**config.mk**
```make
export PLATFORM = asap7
export DESIGN_NAME = control_unit
export DESIGN_NICKNAME = d
export VERILOG_FILES = /design/src/rtl/ctrl_pkg.sv /design/src/rtl/control_decode.sv /design/src/rtl/control_unit.sv
export SDC_FILE = /design/constraint.sdc
export NUM_CORES = 1
export LEC_CHECK = 0
export ABC_AREA = 1
export BUFFER_PORTS_ARGS = -buffer_cell BUFx3_ASAP7_75t_R
export CAP_MARGIN = 20
export CORE_UTILIZATION = 30
export CORNER = BC
export CTS_CLUSTER_SIZE = 20
export DETAILED_ROUTE_END_ITERATION = 12
export SKIP_LAST_GASP = 1
export SLEW_MARGIN = 20
export SYNTH_ARGS = -nofsm -noshare
export SYNTH_HDL_FRONTEND = slang
export SYNTH_SLANG_ARGS = --single-unit
export TNS_END_PERCENT = 50
```
**constraint.sdc**
```tcl
# times in ps, capacitances in fF
create_clock -name clock -period 230 [get_ports clock]
set_input_delay 34.5 -clock clock [delete_from_list [all_inputs] [get_ports clock]]
set_output_delay 34.5 -clock clock [all_outputs]
set_load 1 [all_outputs]
```
**src/rtl/ctrl_pkg.sv**
```systemverilog
// Shared constants for the RISC sequencing controller: opcodes, ALU codes,
// state encodings, the strobe vector layout and the per-opcode final step.
package ctrl_pkg;

    localparam logic [4:0] OP_LD   = 5'b00000, OP_LDI  = 5'b00001, OP_ST   = 5'b00010;
    localparam logic [4:0] OP_ADD  = 5'b00011, OP_SUB  = 5'b00100, OP_AND  = 5'b00101;
    localparam logic [4:0] OP_OR   = 5'b00110, OP_ROR  = 5'b00111, OP_ROL  = 5'b01000;
    localparam logic [4:0] OP_SHR  = 5'b01001, OP_SHRA = 5'b01010, OP_SHL  = 5'b01011;
    localparam logic [4:0] OP_ADDI = 5'b01100, OP_ANDI = 5'b01101, OP_ORI  = 5'b01110;
    localparam logic [4:0] OP_DIV  = 5'b01111, OP_MUL  = 5'b10000, OP_NEG  = 5'b10001;
    localparam logic [4:0] OP_NOT  = 5'b10010, OP_BR   = 5'b10011, OP_JR   = 5'b10100;
    localparam logic [4:0] OP_JAL  = 5'b10101, OP_IN   = 5'b10110, OP_OUT  = 5'b10111;
    localparam logic [4:0] OP_MFHI = 5'b11000, OP_MFLO = 5'b11001, OP_NOP  = 5'b11010;
    localparam logic [4:0] OP_HALT = 5'b11011;

    localparam logic [4:0] ALU_ADD = 5'b00011, ALU_AND = 5'b00101, ALU_OR = 5'b00110;
    localparam logic [4:0] ALU_INC = 5'b11111;

    localparam logic [3:0] ST_RESET = 4'd0, ST_T0 = 4'd1, ST_T1 = 4'd2, ST_T2 = 4'd3;
    localparam logic [3:0] ST_T3 = 4'd4, ST_T4 = 4'd5, ST_T5 = 4'd6, ST_T6 = 4'd7;
    localparam logic [3:0] ST_T7 = 4'd8, ST_HALT = 4'd9;

    typedef struct packed {
        logic       run;
        logic [4:0] alu_code;
        logic       mem_write, mem_read, con_in, ba_out, r_out, r_in;
        logic       grc, grb, gra, c_out, iport_out, mdr_out, pc_out;
        logic       zlo_out, zhi_out, lo_out, hi_out;
        logic       ir_in, oport_in, y_in, mar_in, mdr_in, pc_in, z_in, lo_in, hi_in;
    } strobes_t;

    // Last execute step of each opcode; T2 means the instruction ends after fetch.
    function automatic logic [3:0] last_step(input logic [4:0] op);
        case (op)
            OP_ADD, OP_SUB, OP_AND, OP_OR, OP_ROR, OP_ROL, OP_SHR, OP_SHRA, OP_SHL,
            OP_ADDI, OP_ANDI, OP_ORI, OP_LDI:        last_step = ST_T5;
            OP_NEG, OP_NOT, OP_JAL:                  last_step = ST_T4;
            OP_MUL, OP_DIV, OP_BR:                   last_step = ST_T6;
            OP_LD, OP_ST:                            last_step = ST_T7;
            OP_JR, OP_IN, OP_OUT, OP_MFHI, OP_MFLO:  last_step = ST_T3;
            default:                                 last_step = ST_T2;
        endcase
    endfunction

endpackage

```
**src/rtl/control_decode.sv**
```systemverilog
// Combinational strobe decoder: (state, latched opcode, ConOut) -> strobe vector.
module control_decode
    import ctrl_pkg::*;
(
    input  logic [3:0]  state,
    input  logic [4:0]  opcode,
    input  logic        con_out,
    output logic [31:0] strobes
);

    strobes_t s_s;

    assign strobes = s_s;

    // Strobe decode for fetch and every execute sequence.
    always_comb begin
        s_s     = '0;
        s_s.run = 1'b1;
        case (state)
            ST_T0: begin s_s.pc_out = 1'b1; s_s.mar_in = 1'b1; s_s.z_in = 1'b1; s_s.alu_code = ALU_INC; end
            ST_T1: begin s_s.zlo_out = 1'b1; s_s.pc_in = 1'b1; s_s.mem_read = 1'b1; s_s.mdr_in = 1'b1; end
            ST_T2: begin s_s.mdr_out = 1'b1; s_s.ir_in = 1'b1; end
            ST_T3, ST_T4, ST_T5, ST_T6, ST_T7: begin
                case (opcode)
                    OP_ADD, OP_SUB, OP_AND, OP_OR, OP_ROR, OP_ROL, OP_SHR, OP_SHRA, OP_SHL,
                    OP_ADDI, OP_ANDI, OP_ORI: begin
                        case (state)
                            ST_T3: begin s_s.grb = 1'b1; s_s.r_out = 1'b1; s_s.y_in = 1'b1; end
                            ST_T4: begin
                                s_s.z_in = 1'b1;
                                if (opcode == OP_ADDI) begin
                                    s_s.c_out = 1'b1; s_s.alu_code = ALU_ADD;
                                end else if (opcode == OP_ANDI) begin
                                    s_s.c_out = 1'b1; s_s.alu_code = ALU_AND;
                                end else if (opcode == OP_ORI) begin
                                    s_s.c_out = 1'b1; s_s.alu_code = ALU_OR;
                                end else begin
                                    s_s.grc = 1'b1; s_s.r_out = 1'b1; s_s.alu_code = opcode;
                                end
                            end
                            ST_T5: begin s_s.zlo_out = 1'b1; s_s.gra = 1'b1; s_s.r_in = 1'b1; end
                            default: ;
                        endcase
                    end
                    OP_NEG, OP_NOT: begin
                        case (state)
                            ST_T3: begin s_s.grb = 1'b1; s_s.r_out = 1'b1; s_s.z_in = 1'b1; s_s.alu_code = opcode; end
                            ST_T4: begin s_s.zlo_out = 1'b1; s_s.gra = 1'b1; s_s.r_in = 1'b1; end
                            default: ;
                        endcase
                    end
                    OP_MUL, OP_DIV: begin
                        case (state)
                            ST_T3: begin s_s.gra = 1'b1; s_s.r_out = 1'b1; s_s.y_in = 1'b1; end
                            ST_T4: begin s_s.grb = 1'b1; s_s.r_out = 1'b1; s_s.z_in = 1'b1; s_s.alu_code = opcode; end
                            ST_T5: begin s_s.zlo_out = 1'b1; s_s.lo_in = 1'b1; end
                            ST_T6: begin s_s.zhi_out = 1'b1; s_s.hi_in = 1'b1; end
                            default: ;
                        endcase
                    end
                    // ldi, ld and st share the effective-address computation in T3-T4.
                    OP_LDI, OP_LD, OP_ST: begin
                        case (state)
                            ST_T3: begin s_s.grb = 1'b1; s_s.ba_out = 1'b1; s_s.y_in = 1'b1; end
                            ST_T4: begin s_s.c_out = 1'b1; s_s.z_in = 1'b1; s_s.alu_code = ALU_ADD; end
                            ST_T5: begin
                                s_s.zlo_out = 1'b1;
                                if (opcode == OP_LDI) begin
                                    s_s.gra = 1'b1; s_s.r_in = 1'b1;
                                end else begin
                                    s_s.mar_in = 1'b1;
                                end
                            end
                            ST_T6: begin
                                if (opcode == OP_LD) begin
                                    s_s.mem_read = 1'b1; s_s.mdr_in = 1'b1;
                                end else if (opcode == OP_ST) begin
                                    s_s.gra = 1'b1; s_s.r_out = 1'b1; s_s.mdr_in = 1'b1;
                                end else begin
                                    s_s.mdr_in = 1'b0;
                                end
                            end
                            ST_T7: begin
                                if (opcode == OP_LD) begin
                                    s_s.mdr_out = 1'b1; s_s.gra = 1'b1; s_s.r_in = 1'b1;
                                end else if (opcode == OP_ST) begin
                                    s_s.mem_write = 1'b1;
                                end else begin
                                    s_s.mem_write = 1'b0;
                                end
                            end
                            default: ;
                        endcase
                    end
                    OP_BR: begin
                        case (state)
                            ST_T3: begin s_s.gra = 1'b1; s_s.r_out = 1'b1; s_s.con_in = 1'b1; end
                            ST_T4: begin s_s.pc_out = 1'b1; s_s.y_in = 1'b1; end
                            ST_T5: begin s_s.c_out = 1'b1; s_s.z_in = 1'b1; s_s.alu_code = ALU_ADD; end
                            ST_T6: begin s_s.zlo_out = con_out; s_s.pc_in = con_out; end
                            default: ;
                        endcase
                    end
                    OP_JR:   if (state == ST_T3) begin s_s.gra = 1'b1; s_s.r_out = 1'b1; s_s.pc_in = 1'b1; end
                             else begin s_s.pc_in = 1'b0; end
                    OP_JAL: begin
                        case (state)
                            ST_T3: begin s_s.pc_out = 1'b1; s_s.grb = 1'b1; s_s.r_in = 1'b1; end
                            ST_T4: begin s_s.gra = 1'b1; s_s.r_out = 1'b1; s_s.pc_in = 1'b1; end
                            default: ;
                        endcase
                    end
                    OP_IN, OP_OUT, OP_MFHI, OP_MFLO: begin
                        if (state == ST_T3) begin
                            s_s.gra       = 1'b1;
                            s_s.r_in      = (opcode != OP_OUT);
                            s_s.r_out     = (opcode == OP_OUT);
                            s_s.oport_in  = (opcode == OP_OUT);
                            s_s.iport_out = (opcode == OP_IN);
                            s_s.hi_out    = (opcode == OP_MFHI);
                            s_s.lo_out    = (opcode == OP_MFLO);
                        end else begin
                            s_s.gra = 1'b0;
                        end
                    end
                    default: ;
                endcase
            end
            default: s_s = '0;
        endcase
    end

endmodule

```
**src/rtl/control_unit.sv**
```systemverilog
// Sequencing controller for the 32-bit RISC datapath: negedge state register,
// opcode latch and optional memory wait (enabled by CTRL_MEM_WAIT_EN).
module control_unit
    import ctrl_pkg::*;
(
    input  logic        clock,
    input  logic        clear,
    input  logic [31:0] IR,
    input  logic        ConOut,
`ifdef CTRL_MEM_WAIT_EN
    input  logic        mem_ready,
`endif
    output logic        HiIn, LoIn, ZIn, PCIn, MDRIn, MARIn, YIn, OPortIn, IRIn,
    output logic        HiOut, LoOut, ZHiOut, ZLoOut, PCOut, MDROut, IPortOut, COut,
    output logic        Gra, Grb, Grc, RIn, ROut, BAOut, Conin,
    output logic        memread, memwrite,
    output logic [4:0]  ALUCode,
    output logic        run
);

    logic [3:0]  state_r, state_next_s;
    logic [4:0]  opcode_r;
    logic [31:0] strobes_s;
    strobes_t    strb_s;
    logic        hold_s;
    logic        unused_ir_s;

    assign unused_ir_s = ^IR[26:0];
    assign strb_s      = strobes_s;

    control_decode u_decode (
        .state   (state_r),
        .opcode  (opcode_r),
        .con_out (ConOut),
        .strobes (strobes_s)
    );

    assign {run, ALUCode, memwrite, memread, Conin, BAOut, ROut, RIn, Grc, Grb, Gra,
            COut, IPortOut, MDROut, PCOut, ZLoOut, ZHiOut, LoOut, HiOut,
            IRIn, OPortIn, YIn, MARIn, MDRIn, PCIn, ZIn, LoIn, HiIn} = strobes_s;

`ifdef CTRL_MEM_WAIT_EN
    assign hold_s = (strb_s.mem_read | strb_s.mem_write) & ~mem_ready;
`else
    assign hold_s = 1'b0;
`endif

    // Next-state selection; T2 looks at the live IR because the opcode latch loads on that same edge.
    always_comb begin
        state_next_s = state_r;
        if (hold_s) begin
            state_next_s = state_r;
        end else begin
            case (state_r)
                ST_RESET: state_next_s = ST_T0;
                ST_T0:    state_next_s = ST_T1;
                ST_T1:    state_next_s = ST_T2;
                ST_T2: begin
                    if (IR[31:27] == OP_HALT) begin
                        state_next_s = ST_HALT;
                    end else if (last_step(IR[31:27]) == ST_T2) begin
                        state_next_s = ST_T0;
                    end else begin
                        state_next_s = ST_T3;
                    end
                end
                ST_T3, ST_T4, ST_T5, ST_T6, ST_T7: begin
                    if (state_r == last_step(opcode_r)) begin
                        state_next_s = ST_T0;
                    end else begin
                        state_next_s = state_r + 4'd1;
                    end
                end
                ST_HALT:  state_next_s = ST_HALT;
                default:  state_next_s = ST_RESET;
            endcase
        end
    end

    // State register and opcode latch, advancing on the falling edge.
    always_ff @(negedge clock or negedge clear) begin
        if (!clear) begin
            state_r  <= ST_RESET;
            opcode_r <= 5'b00000;
        end else begin
            state_r <= state_next_s;
            if (state_r == ST_T2) begin
                opcode_r <= IR[31:27];
            end
        end
    end

endmodule

```
==> metrics.cfg, run 1 <==
[logic_synthesis]
synth_top_cell_by_area = DFFASRHQNx1
seq_area_frac_synth = 0.155
synth.avg_cell_area_sq_um = 0.111
synth_xor_area_frac = 0.0364
synth_area_leaders = DFFASRHQNx1 (15%), AO21x1 (8.3%), AND3x1 (7.9%)
synthAdderAreaFrac = 0
synth_top_area_frac = 0.155
synthSimpleGateAreaFrac = 0.440
synth_cell_types = 37
syn_area_sq_um = 22.1
synth_comb_area_leader = simple AND/OR/NAND/NOR gates
synth_compound_area_frac = 0.252
ys_ff_latch = 9
yosysWarnings = 1
syn_inst = 199

[floorplanning]
die_h_microns = 10.6
rows = 31
die_w_microns = 10.6
core_sq_um = 71.4
die-area_sq_um = 112
ios = 67
initial_utilization = 0.309

[layout]
final_core_util = 0.500
multi_input_area_sq_um = 16.9
layoutNonFillerInstCount = 391
diodes = 0
n_fill_cell = 411
seq_area_sq_um = 3.41
final_layout_size_suffix_gt1_frac = 0.553
area_growth_pct = 61.8
fin_nets = 365
final_area_sq_um = 35.7

[timing]
hold_violations = 0
setup_ws_ps = -136
worst_slew_pin_slew_ps = 34.5
max_slew_margin = 0.892
whs_ps = 75.1
fin_skew_ps = 2.93
setup_viol = 32
slew_viol_final = 0
rsz0062_at_grt = yes

[clock_tree]
cts_tree = built
clkTransAtPathRegs_ps = 8
cts_buffers = 3
clkLatencyLatePin_ps = 37
ctsHtreeMaxLevel = 1
clk_path_buf_depth = 2
clock_sink_count = 9
clockRootBuffer = BUFx2

[grt]
overflow = 0
grt_max_degree = 10
track_usage = 0.0634
grt_pass1_vias = 2081
grt_first_pass_wirelength_microns = 924

[critical_path]
path_depth = 11
cp_slowest_cell = DFFASRHQNx1
worstPathCellList = BUFx6f > NOR2x2 > AOI21x1 > INVx3 > AO21x2 > NOR2x2 > INVx4 > NOR2x2 > NOR2x2 > NAND3x2 > BUFx3
end_kind = output pin
cp_common_cell = NOR2x2
reg2reg_from = opcode_r[3]
start_kind = flip-flop
path_class = flip-flop to output pin
slowest_delay_ps = 41
path_delay_family = simple AND/OR/NAND/NOR gates
critical_path_arrival_ps = 332
crit_buf_inv = 4
reg2reg_to = state_r[2]
worstPathRequired_ps = 196
critPathMaxFanout = 5
r2r_slack_ps = 16
rr_worst_depth = 12

[status]
outcome = finished, violations left
violations = setup timing

[route]
drc = 0
drt_iter0_drc = 31
wl_per_cell_microns = 1.45
routed_via_density = 5.43
drt-total-wl_microns = 566
vias = 2122
dr.pass1.iters = 3
ant_nets = 0

[placed_design]
dp_hpwl_microns = 492
placed_area_sq_um = 33.3
portBuffers = 39
gp_congestion = 0.551
dp.cells = 368

[min_path]
holdPathEnd = opcode_r[0]
holdPathStages = 4
hp-start = opcode_r[0]
hp-class = flip-flop to flip-flop

[run]
drv_cap = 0

[power]
vdd_drop_max_v = 0.00903
p_per_area_mw_per_mm2 = 43300
p_leak_nw = 25.9
finalPower_w = 0.00155

sequential cells by signal, indices dropped and copies added (netlist names):
signal and flops:
opcode_r 5, state_r 4
layer usage:
metal  wire length [microns]  GRT usage  part of all wire
M2                       205      0.130              0.36
M3                       304      0.143              0.54
M4                        44     0.0194             0.078
M5                        11     0.0110             0.019
M6                         0          0                 0
M7                         0          0                 0
worst max path at each step:
| stage | start | endpoint | slack [ps] |
|---|---|---|---|
| 6_report | opcode_r[1] | ROut | -136 |
| 5_1_grt | opcode_r[0] | ROut | -146 |
| 3_3_place_gp | opcode_r[0] | ROut | -108 |
| 3_5_place_dp | opcode_r[0] | ROut | -110 |
| 4_1_cts | opcode_r[0] | ROut | -146 |
| 2_1_floorplan | opcode_r[2] | ROut | -99 |
timing repair:
action / 4_1_cts / 5_1_grt
pin swaps: 8 / 9
hold endpoints to repair: 0 / 0
setup endpoints to repair: 32 / 32
gates resized for setup: 5 / 11
hold buffers: 0 / 0
setup buffers: 6 / 7
final cells by class:
class / instances / share of cell area
Clock buffer: 3 / 0.00613
Clock inverter: 10 / 0.0123
Inverter: 28 / 0.0417
Multi-Input combinational cell: 151 / 0.475
Sequential cell: 9 / 0.0956
Tap cell: 62 / 0.0507
Tie cell: 9 / 0.0110
Timing Repair Buffer: 119 / 0.308
cell usage in the layout, fill, tap and decap left out, types with 2 or more instances in the layout:
cell type    instances
BUFx3              109
INVx1               27
AO21x1              20
AND3x1              17
NAND2x1             15
AOI21x1             12
NOR2x2              11
NOR2x1              11
OAI21x1             11
AND2x2              10
BUFx6f              10
DFFASRHQNx1          9
TIEHIx1              9
AND2x4               8
INVx2                6
XOR2x2               5
NAND2x2              4
NAND3x1              4
OR3x1                3
INVx3                3
BUFx2                3
INVx4                2
AO21x2               2
AND3x4               2
AND4x1               2
AND3x2               2
OA21x2               2
AOI211x1             2
stage by stage:
step                TNS [ps]  worst slack [ps]
finish                 -3826              -136
detailed placement     -2819              -110
global route           -4047              -146
floorplan              -2289             -98.9
global placement       -2769              -108
CTS                    -4025              -146
logic make-up (layout without fill, tap and decap cells):
group,after synthesis,count (layout)
compound gates,52,52
simple gates,94,94
xor+xnor,5,5
flops,9,9
other cells,1,9
buf+inv,38,160
tightest hold or removal path, delay by kind of cell, from the launching register on:
family                 cells  cell delay, ps
buffers and inverters      3              33
AO/OA/AOI/OAI              1              14
flip-flops                 1              39
synthesized netlist by cell type:
master,number
NOR2x2,8
BUFx3,2
OA211x2,1
BUFx2,1
INVx3,2
OR4x1,1
AO22x1,1
AND5x1,1
NOR2x1,14
AND2x4,2
OR3x1,3
OA21x2,2
AO21x2,1
TIEHIx1,1
BUFx4f,3
AOI211x1,2
NAND3x1,4
DFFASRHQNx1,9
NAND2x2,2
INVx1,22
BUFx6f,2
NAND3x2,1
AOI21x1,12
OAI21x1,11
AND2x2,16
AND4x1,2
OR2x4,1
AO221x1,1
BUFx8,1
NOR3x1,1
AND3x4,1
INVx2,3
NAND2x1,17
INVx4,2
XOR2x2,5
AO21x1,21
AND3x1,20
where the power goes:
| part | internal, W | total [W] | switching [W] |
|---|---|---|---|
| logic | 0.000721 | 0.00135 | 0.000634 |
| registers | 0.000103 | 0.000127 | 0.0000233 |
| clock network | 0.0000270 | 0.0000659 | 0.0000389 |
| total | 0.000851 | 0.00155 | 0.000696 |
(Power assumes the default switching activity.)
==> run 2: changes to the inputs <==
- SYNTH_HIERARCHICAL: not set -> 1
- SYNTH_MINIMUM_KEEP_SIZE: not set -> 0
==> run 2 against run 1 <==
The run still ends with setup timing unresolved. Routed wire length increased by 21%. Worst hold slack got worse by 4.4 ps. Non-clock buffer count increased by 15. First-iteration DRC count increased by 6.5%. Total power increased by 25%. Worst setup slack improved by 0.11 ps. Critical endpoint is now ALUCode[0]. Largest cell class unchanged.
==> metrics.cfg, run 2 <==
[power]
power.switching_w = 0.000975
p_leak_nw = 32.3
p_per_area_mw_per_mm2 = 42900
p_sw_frac = 0.503
internal_power_w = 0.000964
seqPwrFrac = 0.065
pwr-share-clk = 0.033
vdd_drop_max_v = 0.00873
pwr-share-comb = 0.901

[floorplanning]
die_h_microns = 12.0
rows = 36
core_sq_um = 96.6
initial_utilization = 0.309
ios = 67
die-area_sq_um = 143
die_w_microns = 12.0

[timing]
setup_ws_ps = -136
fin_setup_tns_ps = -4019
fin_skew_ps = 3.18
setup_viol = 32
worst_slew_pin_slew_ps = 41.4
max_slew_margin = 0.871
hold_violations = 0
rsz0062_at_grt = yes
slew_viol_final = 0

[critical_path]
reg2reg_to = state_r[1]
end_kind = output pin
critical_path_arrival_ps = 332
rr_worst_depth = 9
start_kind = flip-flop
worstPathCellList = INVx2 > NOR2x2 > NAND2x2 > BUFx6f > NAND3x2 > NAND2x2 > NOR2x2 > OAI21x1 > BUFx3
path_class = flip-flop to output pin
reg2reg_from = opcode_r[4]
worstPathRequired_ps = 196
critPathMaxFanout = 6
slowest_delay_ps = 44
cp_slowest_cell = DFFASRHQNx1
r2r_slack_ps = 32

[route]
vias = 2622
drc = 0
dr.pass1.iters = 3
dr_wl_m3_microns = 356
drt_iter0_drc = 33
wl_m2_microns = 286
ant_nets = 0
dr_wl_m4_microns = 36
routed_via_density = 5.41
wl_per_cell_microns = 1.41
drt-total-wl_microns = 686

[logic_synthesis]
synth_top_cell_by_area = DFFASRHQNx1
synthAdderAreaFrac = 0
ys_ff_latch = 9
ys_top_cells_by_count = NAND2x1 (37), NOR2x1 (33), INVx1 (32), OAI21x1 (23), AND2x2 (22)
synthSimpleGateAreaFrac = 0.499
synth.avg_cell_area_sq_um = 0.110
syn_area_sq_um = 29.8
async_flop_share = 1.00
synth_area_leaders = DFFASRHQNx1 (11%), NAND2x1 (11%), NOR2x1 (9.7%)
seq_area_frac_synth = 0.114
synth_xor_area_frac = 0.0327
synth_cell_types = 35
yosys.cell_count.top_type = NAND2x1
syn_inst = 271
yosysWarnings = 33
ys.flop_type = DFFASRHQNx1
synth_comb_area_leader = simple AND/OR/NAND/NOR gates
synth_top_area_frac = 0.114
synth_compound_area_frac = 0.241

[grt]
grt_first_pass_wirelength_microns = 1180
grt_max_degree = 10
grt_pass1_vias = 2582
overflow = 0
track_usage = 0.0601

[clock_tree]
clockRootBuffer = BUFx2
cts_tree = built
ctsHtreeMaxLevel = 1
clock_sink_count = 9
clk_path_buf_depth = 2
clkTransAtPathRegs_ps = 8
cts_buffers = 3
clkLatencyLatePin_ps = 37

[status]
violations = setup timing
outcome = finished, violations left

[placed_design]
placed_area_sq_um = 42.7
gp_congestion = 0.546
portBuffers = 39
dp_hpwl_microns = 618

[layout]
final_cell_mix = BUFx3 (120), NAND2x1 (32), INVx1 (28), NOR2x1 (27), OAI21x1 (23)
final_area_sq_um = 45.2
top_register = opcode_r
final_layout_size_suffix_gt1_frac = 0.538
seq_area_sq_um = 3.41
multi_input_area_sq_um = 24.0
final_core_util = 0.468
fin_nets = 449
reg_top3 = opcode_r: 5 flops, state_r: 4 flops
final_common_cell = BUFx3
largest_reg_flops = 5
area_growth_pct = 51.6
diodes = 0
n_fill_cell = 560

[min_path]
holdPathEnd = state_r[0]
hp-class = flip-flop to flip-flop
hp-start = state_r[0]
holdPathStages = 3

[run]
drv_cap = 0

## run 2: cell types whose count changed in the layout (fill, tap and decap cells not counted), sizes merged, moves of 3 or more
| cell | before | now |
|---|---|---|
| NAND2 | 19 | 47 |
| OAI21 | 11 | 23 |
| AND2 | 18 | 23 |
| AOI21 | 12 | 19 |
| AO21 | 22 | 10 |
| INV | 38 | 49 |
| NOR3 | 1 | 6 |
| NOR2 | 22 | 38 |
| BUF | 122 | 137 |
| OA21 | 2 | 5 |
| AND3 | 21 | 8 |
| NAND3 | 5 | 13 |
## run 2: worst max-delay path: cells and delay by family (launching register included)
family                 cells  cell delay (ps)
DFF                        1               44
and+or+nand+nor            5               73
buffers and inverters      3               49
AOI/OAI and AO/OA          1               10
## run 2: how the worst max path moves through the flow
| stage | depth (start not counted) | endpoint | slack, ps | from |
|---|---|---|---|---|
| floorplan | 10 | ALUCode[3] | -101 | opcode_r[3] |
| global placement | 9 | ALUCode[2] | -95 | opcode_r[2] |
| detailed placement | 9 | ALUCode[3] | -97 | opcode_r[2] |
| CTS | 9 | ALUCode[3] | -134 | opcode_r[2] |
| global route | 9 | ALUCode[0] | -145 | opcode_r[3] |
| finish | 9 | ALUCode[0] | -136 | opcode_r[2] |
## run 2: power by group through the flow
stage	Sequential (W)	Clock, W	Combinational (W)
6_report	0.000127	0.0000646	0.00175
5_1_grt	0.000129	0.0000694	0.00183
4_1_cts	0.000127	0.0000652	0.00170
3_5_place_dp	0.000128	0.0000129	0.00165
3_3_place_gp	0.000127	0.0000129	0.00164
2_1_floorplan	0.000127	0.0000129	0.00115
## run 2: per-layer routing
| metal | share of wire | track usage |
|---|---|---|
| M5 | 0.0087 | 0.00875 |
| M2 | 0.42 | 0.139 |
| M6 | 0 | 0 |
| M4 | 0.052 | 0.0134 |
| M7 | 0 | 0 |
| M3 | 0.52 | 0.127 |
## run 2: kinds of logic (layout without fill, tap and decap cells)
kind of cell | count (synthesis) | in the layout
DFF | 9 | 9
xor gates and xnor gates | 6 | 6
and+or+nand+nor | 140 | 140
other | 1 | 9
AOI/OAI and AO/OA | 63 | 63
buffers and inverters | 52 | 186
## run 2: area by class of cell
class | count | share of cell area
Clock buffer | 3 | 0.00484
Clock inverter | 10 | 0.00967
Inverter | 39 | 0.0471
Multi-Input combinational cell | 209 | 0.531
Sequential cell | 9 | 0.0754
Tap cell | 72 | 0.0464
Tie cell | 9 | 0.00870
Timing Repair Buffer | 134 | 0.277
## run 2: per-stage QoR
stage / setup WS [ps] / std cells / power (W) / hold WS [ps]
after detailed placement: -96.7 / 459 / 0.00180 / 70.5
final: -136 / 485 / 0.00194 / 70.7
after floorplan: -101 / 279 / 0.00129 / 59.5
after CTS: -134 / 478 / 0.00189 / 70.7
after global routing: -145 / 485 / 0.00203 / 73.7
after global placement: -95.3 / 459 / 0.00178 / 68.3
## run 2: repair_timing
| action | 4_1_cts | 5_1_grt |
|---|---|---|
| setup buffers | 7 | 7 |
| hold buffers | 0 | 0 |
| endpoints found under the hold margin | 0 | 0 |
| gates resized for setup | 7 | 4 |
| pin swaps | 8 | 18 |
| setup endpoints to repair | 32 | 32 |
==> run 3: changes to the inputs <==
- PLACE_DENSITY: not set -> 0.49
==> run 3 against run 2 <==
The run still ends with setup timing unresolved. Flip-flop and latch count unchanged. Total power up 1.1%. Sequential share of layout area fell by 0.070 points. Clock-buffer cell count did not move. Clock skew decreased by 0.12 ps. Critical path depth unchanged. Non-clock buffer count down 4. Via count is 1.6% lower. First-iteration DRC count up 27%. Clock power about the same. Critical endpoint is now Grb.
==> metrics.cfg, run 3 (synthesis results as in run 2) <==
[route]
wl_m2_microns = 282
dr_wl_m3_microns = 346
ant_nets = 0
drc = 0
vias = 2581
drt_iter0_drc = 42
drt-total-wl_microns = 674
dr_wl_m4_microns = 36
routed_via_density = 5.37
dr.pass1.iters = 3
wl_per_cell_microns = 1.40
routed.top_layer = M5

[timing]
setup_ws_ps = -138
setup_viol = 32
worst_slew_pin_slew_ps = 41.2
fin_skew_ps = 3.06
hold_violations = 0
rsz0062_at_grt = yes
max_slew_margin = 0.871
slew_viol_final = 0
whs_ps = 69.6

[grt]
grt_pass1_vias = 2577
overflow = 0
track_usage = 0.0594
grt_max_degree = 11
grt_first_pass_wirelength_microns = 1160

[power]
internal_power_w = 0.000971
p_leak_nw = 32.7
pwr-share-comb = 0.902
power.switching_w = 0.000990
seqPwrFrac = 0.065
p_sw_frac = 0.505
p_per_area_mw_per_mm2 = 42900
vdd_drop_max_v = 0.0108
finalPower_w = 0.00196
pwr-share-clk = 0.033

[layout]
final_layout_size_suffix_gt1_frac = 0.557
largest_reg_flops = 5
final_cell_mix = BUFx3 (114), NAND2x1 (31), INVx1 (25), NOR2x1 (23), OAI21x1 (23)
fin_nets = 445
top_register = opcode_r
diodes = 0
area_growth_pct = 53.0
reg_top3 = opcode_r: 5 flops, state_r: 4 flops
final_common_cell = BUFx3
n_fill_cell = 580
multi_input_area_sq_um = 24.6
seq_area_sq_um = 3.41

[clock_tree]
hold_buffers = 0
clkLatencyLatePin_ps = 38
cts_buffers = 3
clock_sink_count = 9
clkTransAtPathRegs_ps = 8
clockRootBuffer = BUFx2
cts_tree = built
clk_path_buf_depth = 2
ctsHtreeMaxLevel = 1

[floorplanning]
rows = 36
core_sq_um = 96.6
die-area_sq_um = 143
die_h_microns = 12.0
ios = 67
die_w_microns = 12.0
initial_utilization = 0.309

[placed_design]
dp_hpwl_microns = 604
portBuffers = 39
gp_congestion = 0.528

[critical_path]
worstPathRequired_ps = 196
path_class = flip-flop to output pin
start_kind = flip-flop
reg2reg_from = opcode_r[3]
end_kind = output pin
critPathMaxFanout = 6
crit_start = opcode_r[2]
critical_path_arrival_ps = 333

[run]
drv_cap = 0

[status]
outcome = finished, violations left
violations = setup timing

[min_path]
hp-start = state_r[0]
hp-class = flip-flop to flip-flop

==> run 3: changes by cell type in the layout (fill, tap and decap cells not counted), sizes merged <==
cell	change
BUF	-4
==> run 3: final timing paths <==
check                                    to  cells after the start  slack, ps
worst max-delay path                    Grb                      9       -138
worst min-delay path             state_r[0]                      3         70
worst max register to register   state_r[1]                     10         19
worst min register to register   state_r[0]                      3         70
max in group asynchronous        state_r[0]                      1        109
min in group asynchronous       opcode_r[1]                      1        108
==> run 3: what timing repair did <==
action,in CTS,in global routing
setup buffers,10,6
gates resized for setup,13,14
pin swaps,19,18
endpoints found under the setup margin,32,32
==> run 3: per-stage QoR <==
stage	setup WS, ps	TNS [ps]	instances	area, sq um	util
global route	-147	-4247	481	45.7	0.473
floorplan	-101	-2603	279	31.2	-
CTS	-135	-3981	475	44.5	0.460
global placement	-94.4	-2661	454	42.3	0.438
finish	-138	-3957	481	45.7	0.473
detailed placement	-96.0	-2681	454	42.3	0.438
==> run 3: per-layer routing <==
metal | global-route usage | vias to the layer above
M1 | - | 1125
M2 | 0.136 | 1361
M3 | 0.125 | 75
M4 | 0.0158 | 20
M5 | 0.00818 | 0
M6 | 0 | 0
M7 | 0 | -
==> run 3: area by class of cell <==
type	instances	share of cell area
tie	9	0.00862
clock buffer	3	0.00479
clock inverter	10	0.00958
tap	72	0.0460
inverter	39	0.0476
multi-input combinational	209	0.539
timing repair buffer	130	0.270
sequential	9	0.0747
==> run 3: critical path: stages, from the launching register on <==
cell         delay [ps]
DFFASRHQNx1          44
INVx2                18
NOR2x2               16
NAND2x2              19
BUFx3                18
NAND2x2              10
NAND2x2              17
NOR3x1               14
OAI21x1              10
BUFx3                13
==> run 3: power by group through the flow <==
stage               sequential (W)  clock (W)  combinational [W]
floorplan                 0.000127  0.0000129            0.00115
global placement          0.000127  0.0000129            0.00163
detailed placement        0.000128  0.0000129            0.00164
CTS                       0.000127  0.0000657            0.00171
global route              0.000129  0.0000716            0.00185
finish                    0.000127  0.0000649            0.00177
